`src/rtl/mem_stage_pkg.sv`:
```
// mem_stage_pkg: shared definitions for the memory-access pipeline stage.
//   - RV32I load/store funct3 encodings
//   - FSM state enum
//   - latched-op struct carried from accept to writeback
//   - helpers for access legality and byte-lane masks
package mem_stage_pkg;

  localparam logic [2:0] F3_B  = 3'b000;
  localparam logic [2:0] F3_H  = 3'b001;
  localparam logic [2:0] F3_W  = 3'b010;
  localparam logic [2:0] F3_BU = 3'b100;
  localparam logic [2:0] F3_HU = 3'b101;

  // Byte lanes of the data RAM word.
  localparam int NUM_LANES = 4;

  typedef enum logic {
    IDLE     = 1'b0,
    MEM_WAIT = 1'b1
  } state_e;

  // Fields the load path still needs once the op has left the ID/EX bundle.
  typedef struct packed {
    logic       is_load;
    logic       wr_en;
    logic [2:0] funct3;
    logic [1:0] offset;
  } mem_op_t;

  // Legal funct3 for the direction, and natural alignment for the size.
  // Unsigned store encodings (100/101) and 011/110/111 are illegal.
  function automatic logic mem_op_legal(input logic [2:0] f3,
                                        input logic [1:0] off,
                                        input logic       is_store);
    case (f3)
      F3_B:    return 1'b1;
      F3_BU:   return !is_store;
      F3_H:    return !off[0];
      F3_HU:   return !is_store && !off[0];
      F3_W:    return off == 2'b00;
      default: return 1'b0;
    endcase
  endfunction

  // Byte-enable mask: size from funct3[1:0], shifted to the addressed lane.
  function automatic logic [NUM_LANES-1:0] lane_mask(input logic [2:0] f3,
                                                     input logic [1:0] off);
    case (f3[1:0])
      2'b00:   return 4'b0001 << off;
      2'b01:   return 4'b0011 << off;
      default: return 4'b1111;
    endcase
  endfunction

endpackage

```
`src/rtl/load_data_aligner.sv`:
```
// load_data_aligner: combinational load-data extraction.
// Picks the addressed byte/halfword out of the RAM word and sign- or
// zero-extends it according to funct3. Word loads pass through.
//   rdata  : raw RAM read word
//   offset : addr[1:0] of the load
//   funct3 : RV32I load encoding
//   data   : extended value for the register file
module load_data_aligner
  import mem_stage_pkg::*;
#(
  parameter int XLEN = 32
) (
  input  logic [XLEN-1:0] rdata,
  input  logic [1:0]      offset,
  input  logic [2:0]      funct3,
  output logic [XLEN-1:0] data
);

  logic [XLEN-1:0] shifted;

  // Move the addressed lane down to bit 0.
  assign shifted = rdata >> {offset, 3'b000};

  always_comb begin
    data = rdata;
    case (funct3)
      F3_B:    data = {{(XLEN-8){shifted[7]}},   shifted[7:0]};
      F3_BU:   data = {{(XLEN-8){1'b0}},         shifted[7:0]};
      F3_H:    data = {{(XLEN-16){shifted[15]}}, shifted[15:0]};
      F3_HU:   data = {{(XLEN-16){1'b0}},        shifted[15:0]};
      default: data = rdata;
    endcase
  end

endmodule

```
`src/rtl/mem_access_stage.sv`:
```
// mem_access_stage: pipeline stage after the ALU. Non-memory ops are
// forwarded to a registered register-file write one cycle after accept.
// Loads/stores run a req/ack transaction against the data RAM and hold off
// upstream (ex_ready = 0) until the RAM acknowledges.
// Ports:
//   clk, reset           pipeline clock, synchronous active-high reset
//   ex_valid / ex_ready  op handshake from the ALU stage
//   alu_result           result or effective address
//   store_data, funct3   store value and access size/sign
//   mem_rd, mem_wr       load / store op
//   reg_wr_en_in/addr_in destination register write request
//   ram_*                data RAM request (word address, lane data, byte enables)
//   ram_ack, ram_rdata   RAM completion and read data (same cycle)
//   wb_en/addr/data      registered register-file write
//   misalign_err         pulse for a misaligned or illegal memory op
// The data lanes assume XLEN = 32 (four byte lanes).
module mem_access_stage
  import mem_stage_pkg::*;
#(
  parameter int XLEN       = 32,
  parameter int REG_ADDR_W = 5
) (
  input  logic                  clk,
  input  logic                  reset,
  input  logic                  ex_valid,
  output logic                  ex_ready,
  input  logic [XLEN-1:0]       alu_result,
  input  logic [XLEN-1:0]       store_data,
  input  logic [2:0]            funct3,
  input  logic                  mem_rd,
  input  logic                  mem_wr,
  input  logic                  reg_wr_en_in,
  input  logic [REG_ADDR_W-1:0] reg_wr_addr_in,
  output logic                  ram_req,
  output logic                  ram_we,
  output logic [XLEN-1:0]       ram_addr,
  output logic [XLEN-1:0]       ram_wdata,
  output logic [3:0]            ram_be,
  input  logic                  ram_ack,
  input  logic [XLEN-1:0]       ram_rdata,
  output logic                  wb_en,
  output logic [REG_ADDR_W-1:0] wb_addr,
  output logic [XLEN-1:0]       wb_data,
  output logic                  misalign_err
);

  state_e                      state;
  mem_op_t                     op;
  logic [REG_ADDR_W-1:0]       op_rd;

  logic                        accept;
  logic                        is_mem;
  logic                        op_legal;
  logic [NUM_LANES-1:0]        be_nxt;
  logic [NUM_LANES-1:0][7:0]   wlane;
  logic [XLEN-1:0]             ld_data;

  assign accept   = ex_valid && ex_ready;
  assign is_mem   = mem_rd || mem_wr;
  assign op_legal = mem_op_legal(funct3, alu_result[1:0], mem_wr);
  assign be_nxt   = lane_mask(funct3, alu_result[1:0]);

  // Replicate the store value across lanes so the RAM only needs byte
  // enables: bytes go to every lane, halves to every lane pair.
  for (genvar i = 0; i < NUM_LANES; i++) begin : g_lane
    assign wlane[i] = (funct3[1:0] == 2'b00) ? store_data[7:0]
                    : (funct3[1:0] == 2'b01) ? store_data[8*(i%2) +: 8]
                    :                          store_data[8*i +: 8];
  end

  // Extraction works off the latched offset/funct3 since the ID/EX
  // fields have moved on by the time the RAM answers.
  load_data_aligner #(.XLEN(XLEN)) u_align (
    .rdata  (ram_rdata),
    .offset (op.offset),
    .funct3 (op.funct3),
    .data   (ld_data)
  );

  always_ff @(posedge clk) begin
    if (reset) begin
      state        <= IDLE;
      ex_ready     <= 1'b1;
      ram_req      <= 1'b0;
      ram_we       <= 1'b0;
      ram_addr     <= '0;
      ram_wdata    <= '0;
      ram_be       <= '0;
      wb_en        <= 1'b0;
      wb_addr      <= '0;
      wb_data      <= '0;
      misalign_err <= 1'b0;
      op           <= '0;
      op_rd        <= '0;
    end else begin
      // Writeback and error are single-cycle pulses.
      wb_en        <= 1'b0;
      misalign_err <= 1'b0;
      case (state)
        IDLE: begin
          if (accept) begin
            if (!is_mem) begin
              wb_en   <= reg_wr_en_in && (reg_wr_addr_in != '0);
              wb_addr <= reg_wr_addr_in;
              wb_data <= alu_result;
            end else if (!op_legal) begin
              // Dropped: no RAM traffic, no writeback, stay ready.
              misalign_err <= 1'b1;
            end else begin
              state     <= MEM_WAIT;
              ex_ready  <= 1'b0;
              ram_req   <= 1'b1;
              ram_we    <= mem_wr;
              ram_addr  <= {alu_result[XLEN-1:2], 2'b00};
              ram_wdata <= wlane;
              ram_be    <= be_nxt;
              op        <= '{is_load: mem_rd,
                              wr_en:   reg_wr_en_in,
                              funct3:  funct3,
                              offset:  alu_result[1:0]};
              op_rd     <= reg_wr_addr_in;
            end
          end
        end
        MEM_WAIT: begin
          // Request fields are held untouched until the ack cycle.
          if (ram_ack) begin
            state    <= IDLE;
            ex_ready <= 1'b1;
            ram_req  <= 1'b0;
            ram_we   <= 1'b0;
            if (op.is_load) begin
              wb_en   <= op.wr_en && (op_rd != '0);
              wb_addr <= op_rd;
              wb_data <= ld_data;
            end
          end
        end
        default: begin
          state    <= IDLE;
          ex_ready <= 1'b1;
          ram_req  <= 1'b0;
        end
      endcase
    end
  end

endmodule

```
`config.mk`:
```
export PLATFORM = ihp-sg13g2
export DESIGN_NAME = mem_access_stage
export DESIGN_NICKNAME = d
export VERILOG_FILES = /design/src/rtl/mem_stage_pkg.sv /design/src/rtl/load_data_aligner.sv /design/src/rtl/mem_access_stage.sv
export SDC_FILE = /design/constraint.sdc
export NUM_CORES = 1
export LEC_CHECK = 0
export ABC_AREA = 1
export BUFFER_PORTS_ARGS = -buffer_cell sg13g2_buf_2
export CORE_ASPECT_RATIO = 1.1
export CORE_UTILIZATION = 38
export DETAILED_ROUTE_END_ITERATION = 12
export SYNTH_ARGS = -nofsm -noshare
export SYNTH_HDL_FRONTEND = slang
export SYNTH_HIERARCHICAL = 1
export SYNTH_SLANG_ARGS = --single-unit
```
`constraint.sdc`:
```
create_clock -name clk -period 1.1 [get_ports clk]
set_input_delay 0.11 -clock clk [delete_from_list [all_inputs] [get_ports clk]]
set_output_delay 0.11 -clock clk [all_outputs]
set_load 0.02 [all_outputs]
```
==> reports/qor.yml, run 1 <==
status: "finished with violations"
violations: "max-fanout violations, negative setup slack"
setup_viol: 31
required_ps: 1360
fin_skew_ps: 9.08
fin_crit_sh_pct: 111
num_antenna_cells: 0
total_power_w: 0.0144
drt-initial-drc-count: 370
syn2layout_area_growth_pct: 55.5
dr_total_vias: 7784
cts_made_buffers: 49
rows: 51
ctsRootBufferMaster: "buf_8"
io_pins: 221
clkTransAtPathRegs_ps: 20
worstSetupEndpointType: "flip-flop"
synth_most_common_cell: "nand2_1"
gp_congestion: 0.563
via_per_inst: 5.17
synth_cells: 967
clk_latency_ps: 370
syn_avg_cell_area_sq_um: 13.7
synth.top_cell.area_share_pct: 44.9
r2r_end: "wb_data[28]"
rsz0062_at_grt: "yes"
track_usage_pct: 9.63
drt-total-wl_mm: 36.7
synth_common_cells: "nand2_1, a21oi_1, dfrbpq_1"
yosysTopAreaCell: "dfrbpq_1"
start_util_pct: 38.7
first_pass_iters: 4
relSlewSlack_pct: 89.1
grt_max_degree: 17
rr_worst_depth: 12
p_leak_nw: 1020
dieWidth_um: 213
metal4_length_mm: 1.52
hold_path.class: "input port to flip-flop"
synth-seq-area-share_pct: 44.9
ys_seq_elements: 121
critPathKind: "flip-flop to flip-flop"
r2r_start: "op[0]"
cts.path.max_buffers: 3
synth_ff_type: "dfrbpq_1"
worst_pin_slew_ps: 273
core_sq_mm: 0.0341
antenna_found_initial: 0
grt_pass1_wl_mm: 54.1
cts-htree-levels: 5
synth.distinct_cells: 27
stdcell_area_sq_mm: 0.0205
nFillCells: 1839
synth_area_sq_mm: 0.0132
synthTopCellsByArea: "dfrbpq_1, nand2_1, a21oi_1"
timing_hold_violations_final: 0
nNetsFinal: 1613
cp-startpoint: "op[0]"
drv_fanout: 1
rrSetupSlack_ps: -120
fmax_mhz: 820
cts_tree: "built"
setup_tns_ps: -2350
power.density_mw_per_mm2: 699
maxSlewViolCount: 0
ys_warn_count: 4
path_max_fanout: 8
grt_overflow: 0
die_area_sq_mm: 0.0490
die_y_um: 231
hpwl_mm: 28.4
clock-sinks: 121
drc: 0
final_antenna_net_count: 0
drv_cap: 0
critPathCapture: "wb_data[28]"
wl_per_cell_um: 24.4
min_period_ps: 1220
metal2_length_mm: 19.8
holdCritStartpoint: "funct3[1]"
finalWorstSetupSlack_ps: -119
arrival_ps: 1480
placed_cell_area_sq_mm: 0.0166
taps: 0
dr_wl_metal3_mm: 15.4
io_buffers: 218
grt_pass1_vias: 7890
drive_gt1_share_pct: 32.8
peakVddDrop_mv: 31.7
startpoint_type: "flip-flop"
## layer usage
metal	global-route usage, %	share of wire [%]
Metal2	24.3	54
Metal3	14.7	42
Metal4	0.414	4.1
Metal5	0	0
## critical path, stage by stage (launching register included)
cell and delay [ps]:
dfrbpq_2 220, nor2_2 70, nor2_2 40, nand2_2 40, nand2_2 60, nand3_1 60
buf_4 130, buf_8 80, nand3_1 70, a21oi_1 100, nand3_1 150, nand2_1 60
nor2_1 40
## layout make-up
cell class	instances	area (sq um)	area share [%]
multi-input combinational	711	6350	30.9
sequential	121	5930	28.9
timing repair buffer	436	5440	26.5
clock buffer	49	1500	7.33
tie	123	893	4.35
inverter	60	374	1.82
clock inverter	7	38.1	0.186
## worst min-delay path by stage
stage                          to  slack, ps  depth (start not counted)
global placement    ram_wdata[23]        290                          2
global route        ram_wdata[16]          3                          4
detailed placement   ram_addr[14]        300                          2
CTS                 ram_wdata[13]          6                          4
floorplan                   op[2]        220                          2
finish                      op[3]         10                          3
## layout by cell type (no fill, tap or decap), types with 3 or more instances in the layout
master	synthesis	final
nand2_1	268	198
nand3_1	93	93
nor2b_1	42	42
inv_1	55	62
inv_4	3	3
o21ai_1	33	33
nor2_1	104	99
dlygate4sd3_1	0	52
nand2b_1	18	18
nand2_2	7	77
tiehi	1	121
a21oi_2	2	45
buf_8	25	74
a21oi_1	125	82
dfrbpq_2	0	3
dfrbpq_1	121	118
buf_2	12	240
buf_1	28	79
buf_16	1	33
buf_4	7	7
nor3_1	9	9
mux2_1	3	3
nor2_2	3	8
## per-stage QoR
stage,setup slack [ps],instances,hold slack [ps],utilization (%)
final,-119,1507,10.9,60.1
after detailed placement,-133,1376,296,48.6
after global routing,-190,1507,3.28,60.1
after CTS,-96.1,1491,5.76,56.0
after global placement,-85.3,1376,293,48.6
after floorplan,8.58,1088,220,-
## power breakdown
part           switching (W)  internal (W)
clock network        0.00176       0.00432
registers          0.0000866       0.00625
logic               0.000984      0.000945
## flip-flops by register name, summed over array words and instances, names as in the netlist, 4 cells and up
signal     cells
ram_wdata     32
wb_data       32
ram_addr      30
op             7
op_rd          5
wb_addr        5
ram_be         4
## kinds of logic after synthesis
kind of cell           Yosys count  synth area share, %
and+or+nand+nor                547                 32.7
muxes                            3                0.412
other                            2                0.110
buffers and inverters          133                 10.8
DFF                            121                 44.9
AOI/OAI and AO/OA              161                 11.2
## timing repair
| action | CTS | global route |
|---|---|---|
| setup endpoints to repair | 86 | 107 |
| endpoints found under the hold margin | 54 | 0 |
| gates resized for setup | 19 | 183 |
| setup buffers | 7 | 17 |
| hold buffers | 52 | 0 |
| pin swaps | 41 | 81 |
Power figures use the tool's default switching activity.
==> inputs of run 2 (changes only) <==
--- a/config.mk
+++ b/config.mk
@@ -10,6 +10,7 @@
 export CORE_ASPECT_RATIO = 1.1
 export CORE_UTILIZATION = 38
 export DETAILED_ROUTE_END_ITERATION = 12
+export PLACE_DENSITY = 0.63
 export SYNTH_ARGS = -nofsm -noshare
 export SYNTH_HDL_FRONTEND = slang
 export SYNTH_HIERARCHICAL = 1
==> reports/qor.yml, run 2 (same netlist as run 1, synthesis figures left out) <==
hpwl_mm: 28.5
num_antenna_cells: 0
ctsRootBufferMaster: "buf_8"
clk_latency_ps: 370
total_power_w: 0.0142
antenna_found_initial: 0
arrival_ps: 1500
dr_total_vias: 7710
peakVddDrop_mv: 13.6
setup_viol: 31
final_antenna_net_count: 0
track_usage_pct: 9.56
cts-htree-levels: 5
worstSetupEndpointType: "flip-flop"
syn2layout_area_growth_pct: 50.3
power.density_mw_per_mm2: 715
layoutNonFillerInstCount: 1499
cts.path.max_buffers: 3
required_ps: 1350
worst_pin_slew_ps: 239
clkTransAtPathRegs_ps: 20
holdCritStartpoint: "store_data[22]"
startpoint_type: "flip-flop"
drt-initial-drc-count: 365
maxSlewViolCount: 0
violations: "max-fanout violations, negative setup slack"
nNetsFinal: 1605
cts_tree: "built"
via_per_inst: 5.14
cp-startpoint: "op[1]"
io_pins: 221
p_leak_nw: 1040
grt_pass1_vias: 7816
top_regs: "ram_wdata (32), wb_data (32), ram_addr (30)"
die_area_sq_mm: 0.0490
min_period_ps: 1250
drive_gt1_share_pct: 28.6
cts_made_buffers: 49
status: "finished with violations"
r2r_start: "op[1]"
fmax_mhz: 798
path_max_fanout: 6
grt_max_degree: 17
start_util_pct: 38.7
rows: 51
drv_cap: 0
clock-sinks: 121
io_buffers: 218
setup_tns_ps: -2660
dieWidth_um: 213
finalWorstSetupSlack_ps: -153
hold_path.class: "input port to flip-flop"
wl_per_cell_um: 24.1
fin_crit_sh_pct: 114
drt-total-wl_mm: 36.1
gp_congestion: 0.553
die_y_um: 231
rrSetupSlack_ps: -150
grt_overflow: 0
rsz0062_at_grt: "yes"
drv_fanout: 1
core_sq_mm: 0.0341
fin_skew_ps: 9.95
critPathKind: "flip-flop to flip-flop"
taps: 0
drc: 0
relSlewSlack_pct: 90.5
grt_pass1_wl_mm: 53.7
timing_hold_violations_final: 0
layout_common_cells: "nand2_1, buf_2, tiehi"
whs_ps: 25.6
first_pass_iters: 5
dp.cells: 1371
-- run 2: cell types whose count changed in the layout (fill, tap and decap cells not counted), sizes merged --
cell | before | now
dlygate4sd3 | 52 | 49
dlygate4sd2 | 0 | 3
buf | 433 | 425
-- run 2: timing repair --
action,4_1_cts,5_1_grt
hold buffers,51,1
pin swaps,46,48
endpoints found under the hold margin,52,1
resized for setup,14,101
endpoints found under the setup margin,58,88
setup buffers,6,16
-- run 2: layout make-up --
| class | instances | area, sq um |
|---|---|---|
| clock inverters | 7 | 38.1 |
| tie cells | 123 | 893 |
| clock buffers | 49 | 1500 |
| flip-flops and latches | 121 | 5930 |
| multi-input cells | 711 | 6100 |
| inverters | 60 | 374 |
| fillers | 1922 | 14300 |
| repair buffers | 428 | 5010 |
-- run 2: power breakdown --
group	internal, W	total, W	switching, W
Clock	0.00432	0.00607	0.00174
Sequential	0.00625	0.00634	0.0000837
Combinational	0.000853	0.00180	0.000948
Total	0.0114	0.0142	0.00277
-- run 2: path summary, 6_finish.rpt --
path         depth (start not counted)             to
max                                 11     wb_data[6]
min                                  5  ram_wdata[22]
max reg2reg                         11     wb_data[6]
min reg2reg                          2   ram_addr[14]
-- run 2: routing by layer --
metal | GRT usage, % | routed length [um] | vias to the layer above | part of all wire (%)
Metal1 | - | - | 4119 | -
Metal3 | 14.8 | 15600 | 168 | 43
Metal5 | 0 | 0 | - | 0
Metal2 | 24.1 | 19400 | 3423 | 54
Metal4 | 0.203 | 1150 | 0 | 3.2
-- run 2: metrics by stage --
stage                     area (sq um)  utilization [%]  worst slack (ps)
after floorplan                  14100                -              8.58
after global placement           16600             48.6             -88.7
after detailed placement         16600             48.6              -146
after CTS                        19100             56.0             -92.6
after global routing             19900             58.1              -218
final                            19900             58.1              -153
-- run 2: critical path, stage by stage, from the launching register on --
cell      delay (ps)
dfrbpq_2         260
buf_2            120
buf_8             70
nand2_2           70
buf_8             90
o21ai_1          130
nand2_1           70
o21ai_1           60
a21oi_1           90
nand3_1           60
nand2_1           50
nor2_1            60
==> inputs of run 3 (changes only) <==
--- a/config.mk
+++ b/config.mk
@@ -10,7 +10,8 @@
 export CORE_ASPECT_RATIO = 1.1
 export CORE_UTILIZATION = 38
 export DETAILED_ROUTE_END_ITERATION = 12
-export PLACE_DENSITY = 0.63
+export PLACE_DENSITY = 0.61
+export SKIP_CTS_REPAIR_TIMING = 1
 export SYNTH_ARGS = -nofsm -noshare
 export SYNTH_HDL_FRONTEND = slang
 export SYNTH_HIERARCHICAL = 1
==> constraint.sdc (replaced) <==
create_clock -name clk -period 1.44 [get_ports clk]
set_input_delay 0.144 -clock clk [delete_from_list [all_inputs] [get_ports clk]]
set_output_delay 0.144 -clock clk [all_outputs]
set_load 0.02 [all_outputs]
==> reports/qor.yml, run 3 (same netlist as run 1, synthesis figures left out) <==
relSlewSlack_pct: 91.5
startpoint_type: "flip-flop"
metal4_length_um: 977
cts.path.max_buffers: 3
drive_gt1_share_pct: 21.3
drv_cap: 0
ctsRootBufferMaster: "buf_8"
timing_hold_violations_final: 1
start_util_pct: 38.7
status: "finished with violations"
grt_pass1_wl_mm: 52.5
clock-sinks: 121
nNetsFinal: 1559
core_sq_mm: 0.0341
fin_crit_sh_pct: 93.2
layout_common_cells: "nand2_1, buf_2, a21oi_1"
slowest_stage: "dfrbpq_1"
drc: 0
hold_path.class: "input port to flip-flop"
holdCritStartpoint: "alu_result[23]"
worst_pin_slew_ps: 212
hold_path_end: "ram_addr[23]"
metal2_length_mm: 18.4
rows: 51
taps: 0
first_pass_iters: 5
maxSlewViolCount: 0
grt_pass1_vias: 7727
r2r_start: "op[1]"
die_y_um: 231
peakVddDrop_mv: 9.00
power.density_mw_per_mm2: 582
r2r_end: "wb_data[17]"
whs_ps: -5.32
antenna_found_initial: 0
required_ps: 1690
setup_tns_ps: 0
via_per_inst: 5.17
drt-total-wl_mm: 35.2
dr_total_vias: 7517
io_pins: 221
rsz0062_at_grt: "no"
clkTransAtPathRegs_ps: 20
cts_tree: "built"
io_buffers: 218
critPathKind: "flip-flop to flip-flop"
dr_wl_metal3_mm: 15.8
drt-initial-drc-count: 337
fin_skew_ps: 8.43
gp_congestion: 0.550
crit_chain: "buf_4 > inv_16 > nor2b_2 > nand2_2 > nand2_2 > nand3_1 > buf_4 > buf_4 > nand3_1 > a21oi_1 > nand3_1 > nand2_1 > nor2_1"
setup_viol: 0
arrival_ps: 1590
num_antenna_cells: 0
cts-htree-levels: 5
drv_fanout: 1
path_max_fanout: 8
holdPathStages: 3
top_regs: "ram_wdata (32), wb_data (32), ram_addr (30)"
grt_max_degree: 17
worstSetupEndpointType: "flip-flop"
cpPeakStageDelay_ps: 170
die_area_sq_mm: 0.0490
track_usage_pct: 9.39
mostFrequentLayoutCell: "nand2_1"
dieWidth_um: 213
rrSetupSlack_ps: 100
wl_per_cell_um: 24.2
violations: "negative hold slack, max-fanout violations"
p_leak_nw: 1090
fmax_mhz: 745
cts_made_buffers: 49
syn2layout_area_growth_pct: 38.2
total_power_w: 0.0106
rr_worst_depth: 13
grt_overflow: 0
hpwl_mm: 28.5
layoutNonFillerInstCount: 1453
clk_latency_ps: 370
min_period_ps: 1340
dp.cells: 1347
final_antenna_net_count: 0
-- run 3: cell count changes in the layout (fill, tap and decap cells not counted), moves of 5 or more --
cell | before | now
a21oi_1 | 98 | 125
a21oi_2 | 29 | 2
buf_1 | 78 | 94
buf_16 | 22 | 16
buf_2 | 238 | 233
buf_8 | 75 | 33
nand2_1 | 238 | 268
nand2_2 | 37 | 7
-- run 3: how the worst max path moves through the flow --
stage,start,endpoint,slack (ps),cells after the start
CTS,op[0],wb_data[17],70,13
detailed placement,op[0],wb_data[25],100,13
finish,op[1],wb_data[17],100,13
floorplan,op[1],wb_data[18],320,13
global route,op[1],wb_data[26],0.1,13
global placement,op[0],wb_data[4],130,12
-- run 3: critical path, delay by kind of cell (launching register included) --
kind            cells  cell delay, ps
buf+inv             4             390
simple gates        8             550
flops               1             170
compound gates      1             110
-- run 3: layout make-up --
type | instances | area, sq um
Tie cell | 123 | 893
Inverter | 60 | 374
Sequential cell | 121 | 5930
Clock buffer | 49 | 1500
Clock inverter | 7 | 38.1
Timing Repair Buffer | 382 | 3680
Multi-Input combinational cell | 711 | 5840
Fill cell | 2055 | 15900
-- run 3: per-layer routing --
metal	up-vias	track usage [%]	share of wire [%]
Metal1	4037	-	-
Metal2	3333	22.5	52
Metal3	145	15.5	45
Metal4	2	0.176	2.8
Metal5	-	0	0.12
-- run 3: stage by stage --
stage                     utilization, %  worst slack, ps  instance area [sq um]
after global routing                53.5            0.101                  18300
after global placement              46.6              132                  15900
after CTS                           51.2             67.7                  17500
after floorplan                        -              316                  14100
final                               53.5             98.5                  18300
after detailed placement            46.6              100                  15900
-- run 3: power by group --
part | switching [W] | internal [W]
registers | 0.0000576 | 0.00477
logic | 0.000671 | 0.000481
clock network | 0.00134 | 0.00330
